<file path="src/rtl/serial_comparator_nbit_pkg.sv">
// Shared types and helpers for the serial MSB-first comparator.
package cmp_pkg;

    typedef enum logic [1:0] {
        IDLE = 2'd0,
        SCAN = 2'd1,
        DONE = 2'd2
    } cmp_state_t;

    typedef struct packed {
        logic eq;
        logic gt;
        logic lt;
    } cmp_result_t;

    // Width of a counter that must hold 0..n-1; never narrower than one bit.
    function automatic int cnt_width(input int n);
        return (n <= 2) ? 1 : $clog2(n);
    endfunction

endpackage

</file>
<file path="src/rtl/serial_comparator_nbit_digit_cmp.sv">
// Combinational DIGIT-bit unsigned magnitude compare, built as a per-bit
// equal/greater cascade rippling from the LSB up to the MSB.
module digit_cmp #(
    parameter int DIGIT = 2
) (
    input  logic [DIGIT-1:0] x,
    input  logic [DIGIT-1:0] y,
    output logic             d_eq,
    output logic             d_gt
);

    logic [DIGIT-1:0] bit_eq;
    logic [DIGIT-1:0] bit_gt;

    // Per-bit xnor / greater terms, then the cascade: a higher bit that is
    // equal passes the lower-order verdict through, otherwise it decides.
    always_comb begin
        logic gt_acc;
        logic eq_acc;
        gt_acc = 1'b0;
        eq_acc = 1'b1;
        for (int i = 0; i < DIGIT; i++) begin
            bit_eq[i] = ~(x[i] ^ y[i]);
            bit_gt[i] = x[i] & ~y[i];
            gt_acc    = bit_gt[i] | (bit_eq[i] & gt_acc);
            eq_acc    = eq_acc & bit_eq[i];
        end
        d_eq = eq_acc;
        d_gt = gt_acc;
    end

endmodule

</file>
<file path="src/rtl/serial_comparator_nbit.sv">
// Serial MSB-first comparator: examines DIGIT bits per clock and stops at the
// first differing digit. Signed operands are handled by flipping the MSBs.
//
// state | meaning
// ------+--------------------------------------------------------------
// IDLE  | waiting for start; last result held on eq/gt/lt
// SCAN  | comparing digit cnt_q of the shifted operands, busy=1
// DONE  | one-cycle done pulse; a new start is accepted here as well
module serial_comparator_nbit
    import cmp_pkg::*;
#(
    parameter int WIDTH = 8,
    parameter int DIGIT = 2
) (
    input  logic             clk,
    input  logic             rst_n,
    input  logic             start,
    input  logic             signed_mode,
    input  logic [WIDTH-1:0] a,
    input  logic [WIDTH-1:0] b,
    input  logic             abort,
    output logic             busy,
    output logic             done,
    output logic             eq,
    output logic             gt,
    output logic             lt
);

    localparam int NDIG = WIDTH / DIGIT;
    localparam int CW   = cnt_width(NDIG);
    localparam logic [CW-1:0] LAST = CW'(NDIG - 1);

    cmp_state_t  state_q, state_d;
    logic [WIDTH-1:0] a_sh_q, a_sh_d;
    logic [WIDTH-1:0] b_sh_q, b_sh_d;
    logic [CW-1:0]    cnt_q, cnt_d;
    logic             busy_q, busy_d;
    logic             done_q, done_d;
    cmp_result_t      res_q, res_d;

    logic d_eq;
    logic d_gt;

    digit_cmp #(.DIGIT(DIGIT)) u_digit_cmp (
        .x    (a_sh_q[WIDTH-1 -: DIGIT]),
        .y    (b_sh_q[WIDTH-1 -: DIGIT]),
        .d_eq (d_eq),
        .d_gt (d_gt)
    );

    // Next-state, datapath and output-flop inputs.
    always_comb begin
        state_d = state_q;
        a_sh_d  = a_sh_q;
        b_sh_d  = b_sh_q;
        cnt_d   = cnt_q;
        busy_d  = busy_q;
        done_d  = 1'b0;
        res_d   = res_q;
        case (state_q)
            IDLE, DONE: begin
                // abort in the same cycle drops the request
                if (start && !abort) begin
                    a_sh_d  = signed_mode ? {~a[WIDTH-1], a[WIDTH-2:0]} : a;
                    b_sh_d  = signed_mode ? {~b[WIDTH-1], b[WIDTH-2:0]} : b;
                    cnt_d   = '0;
                    res_d   = '0;
                    busy_d  = 1'b1;
                    state_d = SCAN;
                end else begin
                    busy_d  = 1'b0;
                    state_d = IDLE;
                end
            end
            SCAN: begin
                if (abort) begin
                    res_d   = '0;
                    busy_d  = 1'b0;
                    state_d = IDLE;
                end else if (!d_eq) begin
                    res_d.gt = d_gt;
                    res_d.lt = ~d_gt;
                    done_d   = 1'b1;
                    busy_d   = 1'b0;
                    state_d  = DONE;
                end else if (cnt_q == LAST) begin
                    res_d.eq = 1'b1;
                    done_d   = 1'b1;
                    busy_d   = 1'b0;
                    state_d  = DONE;
                end else begin
                    a_sh_d = a_sh_q << DIGIT;
                    b_sh_d = b_sh_q << DIGIT;
                    cnt_d  = cnt_q + 1'b1;
                end
            end
            default: begin
                busy_d  = 1'b0;
                state_d = IDLE;
            end
        endcase
    end

    // State and datapath registers with synchronous active-low reset.
    always_ff @(posedge clk) begin
        if (!rst_n) begin
            state_q <= IDLE;
            a_sh_q  <= '0;
            b_sh_q  <= '0;
            cnt_q   <= '0;
            busy_q  <= 1'b0;
            done_q  <= 1'b0;
            res_q   <= '0;
        end else begin
            state_q <= state_d;
            a_sh_q  <= a_sh_d;
            b_sh_q  <= b_sh_d;
            cnt_q   <= cnt_d;
            busy_q  <= busy_d;
            done_q  <= done_d;
            res_q   <= res_d;
        end
    end

    assign busy = busy_q;
    assign done = done_q;
    assign eq   = res_q.eq;
    assign gt   = res_q.gt;
    assign lt   = res_q.lt;

endmodule

</file>
<file path="config.mk">
export PLATFORM = ihp-sg13g2
export DESIGN_NAME = serial_comparator_nbit
export DESIGN_NICKNAME = d
export VERILOG_FILES = /design/src/rtl/serial_comparator_nbit_pkg.sv /design/src/rtl/serial_comparator_nbit_digit_cmp.sv /design/src/rtl/serial_comparator_nbit.sv
export SDC_FILE = /design/constraint.sdc
export NUM_CORES = 1
export LEC_CHECK = 0
export ABC_CLOCK_PERIOD_IN_PS = 1300
export BUFFER_PORTS_ARGS = -buffer_cell sg13g2_buf_2
export CAP_MARGIN = 20
export CELL_PAD_IN_SITES_DETAIL_PLACEMENT = 0
export CELL_PAD_IN_SITES_GLOBAL_PLACEMENT = 2
export CORE_ASPECT_RATIO = 1.1
export CORE_MARGIN = 20
export CORE_UTILIZATION = 30
export DETAILED_ROUTE_END_ITERATION = 12
export PLACE_DENSITY = 0.74
export SETUP_SLACK_MARGIN = 0.5
export SLEW_MARGIN = 10
export SYNTH_ARGS = -nofsm -noshare
export SYNTH_HDL_FRONTEND = slang
export SYNTH_SLANG_ARGS = --single-unit
</file>
<file path="constraint.sdc">
create_clock -name clk -period 1.3 [get_ports clk]
set_clock_uncertainty 0.2 [all_clocks]
set_input_delay 0.195 -clock clk [delete_from_list [all_inputs] [get_ports clk]]
set_output_delay 0.195 -clock clk [all_outputs]
set_load 0.02 [all_outputs]
</file>
==> impl_metrics.yaml <==
outcome:
  status: "complete, but fails checks"
  violations: "hold timing"
pwr:
  finalPower_mw: 1.62
  powerDensity_mw_per_mm2: 498
  p_switching_uw: 278
  power_frac_seq: 0.652
  clkPwrFrac: 0.207
  combPwrFrac: 0.141
  intPower_mw: 1.34
  switching_share: 0.171
  vdd_ir_drop_max_mv: 1.87
  p_leak_nw: 301
yosys:
  synthesis.area_mm2: 0.00249
  synth-seq-area-share: 0.472
  yosys_warnings: 1
  syn_area_per_cell_um2: 18.2
  synth_cells: 137
  synth_cell_types: 27
  synth_seq_cells: 24
layout:
  fin_area_mm2: 0.00326
  fill_cells: 506
  drive_gt1_frac: 0.249
  instances_no_fill: 213
  final_util: 0.416
  multi_input_area_mm2: 0.00123
  fin_nets: 233
  n_antenna_cell: 0
  regArea_mm2: 0.00118
  area_delta_synth_final_pct: 30.7
die:
  io_pins: 26
  die_width_um: 127
  core_mm2: 0.00784
  tapCellCount: 0
  start_util: 0.318
  die-height_um: 136
  dieArea_mm2: 0.0172
  fp-row-count: 24
placement:
  portBuffers: 25
  dpl_cell_area_mm2: 0.00290
  dp_hpwl_um: 3340
  place_ws_ns: 0.00136
  gp_congestion: 0.484
  dp_cells: 191
setup_path:
  rr_worst_depth: 6
  startpoint_type: "register"
  critical_path.top_delay_family: "buffers and inverters"
  path_max_fanout: 8
  slowest_delay_ns: 0.19
  path_cells: "xor2_1 > nor4_2 > a22oi_1 > buf_2 > buf_8 > mux2_1"
  crit_buf_inv: 2
  criticalPathCategory: "register to register"
  worst_setup_path_end_kind: "register"
  cp.depth: 6
  ff2ff_setup_slack_ns: 0.08
  r2r-start: "b_sh_q[6]$_SDFFE_PN0P_"
  crit_path_end: "b_sh_q[1]$_SDFFE_PN0P_"
  worst_path_max_delay_cell: "dfrbpq_2"
  crit_path_start: "b_sh_q[6]$_SDFFE_PN0P_"
  worstPathArrival_ns: 1.09
  r2r-end: "b_sh_q[1]$_SDFFE_PN0P_"
  required_ns: 1.18
sta:
  timing.final.crit_share: 0.935
  slew_headroom: 0.924
  min_period_ns: 1.22
  fmax_mhz: 823
  holdWs_ns: -0.0268
  setup_viol: 0
  worst_slew_pin_slew_ns: 0.191
  finalMaxSlewViolations: 0
  final.setup.worst_slack_ns: 0.0850
  rsz0062_at_grt: "true"
  hold_viol: 2
  drv_fanout: 0
cts:
  cts_tree: "done"
  clock_sinks: 24
  clk_pin_slew_ns: 0.05
  clockBufferDepth: 2
  htreeDepth: 2
  cts_root_buf: "buf_4"
  cts-buffers-inserted: 5
  insertion_delay_ns: 0.19
min_path:
  min_path_type: "input port to register"
global_routing:
  grt_usage: 0.0373
  grt_max_degree: 9
  grt-ovfl-total: 0
  grt_pass1_wl_um: 6960
  grt_pass1_vias: 1129
  antenna_found_initial: 0
route:
  drcViolationCount: 0
  viasPerCell: 4.87
  dr_total_vias: 1038
  dr.pass1.iters: 4
  routedWlPerCell_um: 20.5
  final_antenna_net_count: 0
  drtIter0Drc: 27
  drt-total-wl_um: 4380
flow_run:
  cap_viol_max_count: 0
## sequential cells by signal (all words and copies together) (netlist names)
signal,count
state_q,2
lt,1
eq,1
cnt_q,2
gt,1
done,1
b_sh_q,8
a_sh_q,8
## final cells by class
cell class	instances	area share
tie	24	0.0535
inverter	4	0.00668
sequential	24	0.364
timing repair buffer	53	0.170
clock buffer	8	0.0290
multi-input combinational	100	0.377
## how the worst min path moves through the flow
stage                                from                      end  depth (start not counted)
after floorplan                     abort          done$_SDFF_PP0_                          1
after global placement    eq$_SDFFE_PN0P_          eq$_SDFFE_PN0P_                          2
after detailed placement  eq$_SDFFE_PN0P_          eq$_SDFFE_PN0P_                          2
after CTS                           abort          done$_SDFF_PP0_                          2
after global routing                abort  state_q[1]$_SDFFE_PN0P_                          2
final                               abort  state_q[1]$_SDFFE_PN0P_                          2
## metal layers
layer | global-route usage | vias up | routed length [µm]
Metal5 | 0 | - | 0
Metal4 | 0 | 0 | 26
Metal3 | 0.0556 | 8 | 1730
Metal2 | 0.0992 | 424 | 2620
Metal1 | - | 606 | -
## kinds of logic (layout without fill, tap and decap cells)
logic type      Yosys count  after routing  synth area share
simple gates             59             59             0.222
xor+xnor                  4              4            0.0233
buf+inv                  12             65            0.0480
other cells               1             24           0.00291
flops                    24             24             0.472
compound gates           11             11            0.0429
mux                      26             26             0.189
## power by group through the flow
stage	Combinational [mW]	Sequential [mW]	Clock (mW)
after global routing	0.251	1.06	0.375
final	0.229	1.06	0.336
after CTS	0.217	1.06	0.347
after detailed placement	0.189	1.07	0
after floorplan	0.151	1.07	0
after global placement	0.187	1.07	0
## synth_stat cells
library cell   n  area share
a21o_1         1      0.0051
a21oi_1        2      0.0073
a22oi_1        2      0.0087
and2_1        34        0.12
and3_1         1      0.0051
buf_1          5       0.015
buf_4          1      0.0058
buf_8          2       0.019
dfrbpq_1      24        0.47
inv_1          4      0.0087
mux2_1        26        0.19
nand2_1        3      0.0087
nand2b_2       1      0.0058
nand3_1        2      0.0073
nand3b_1       1      0.0051
nand4_1        1      0.0044
nor2_1         6       0.017
nor2b_1        3       0.011
nor3_1         2      0.0073
nor4_1         2      0.0087
nor4_2         1      0.0087
o21ai_1        6       0.022
or2_1          1      0.0036
or3_1          1      0.0051
tiehi          1      0.0029
xnor2_1        2       0.012
xor2_1         2       0.012
## metrics by stage
step	setup TNS, ns	hold WS, ns
2_1_floorplan	-0.302	0.0557
3_3_place_gp	0	0.0763
3_5_place_dp	0	0.0829
4_1_cts	0	-0.0182
5_1_grt	0	-0.0315
6_report	0	-0.0268
## timing repair
item | 4_1_cts | 5_1_grt
setup endpoints to repair | 29 | 29
hold endpoints to repair | 2 | 2
setup buffers | 9 | 5
gates resized for setup | 19 | 7
pin swaps | 6 | 6
## placed cells by master, fill, tap and decap left out, types with 2 or more instances in the layout
master / instances
o21ai_1: 6
mux2_1: 26
inv_1: 4
xor2_1: 2
nand2_1: 3
tiehi: 24
nor2b_1: 2
nor2_2: 2
and2_1: 34
xnor2_1: 2
a22oi_1: 2
buf_8: 7
buf_4: 6
dfrbpq_2: 5
nor2_1: 4
buf_2: 27
buf_1: 21
nor3_1: 2
nand3_1: 2
dfrbpq_1: 19
nor4_2: 3
(Power assumes the default switching activity.)
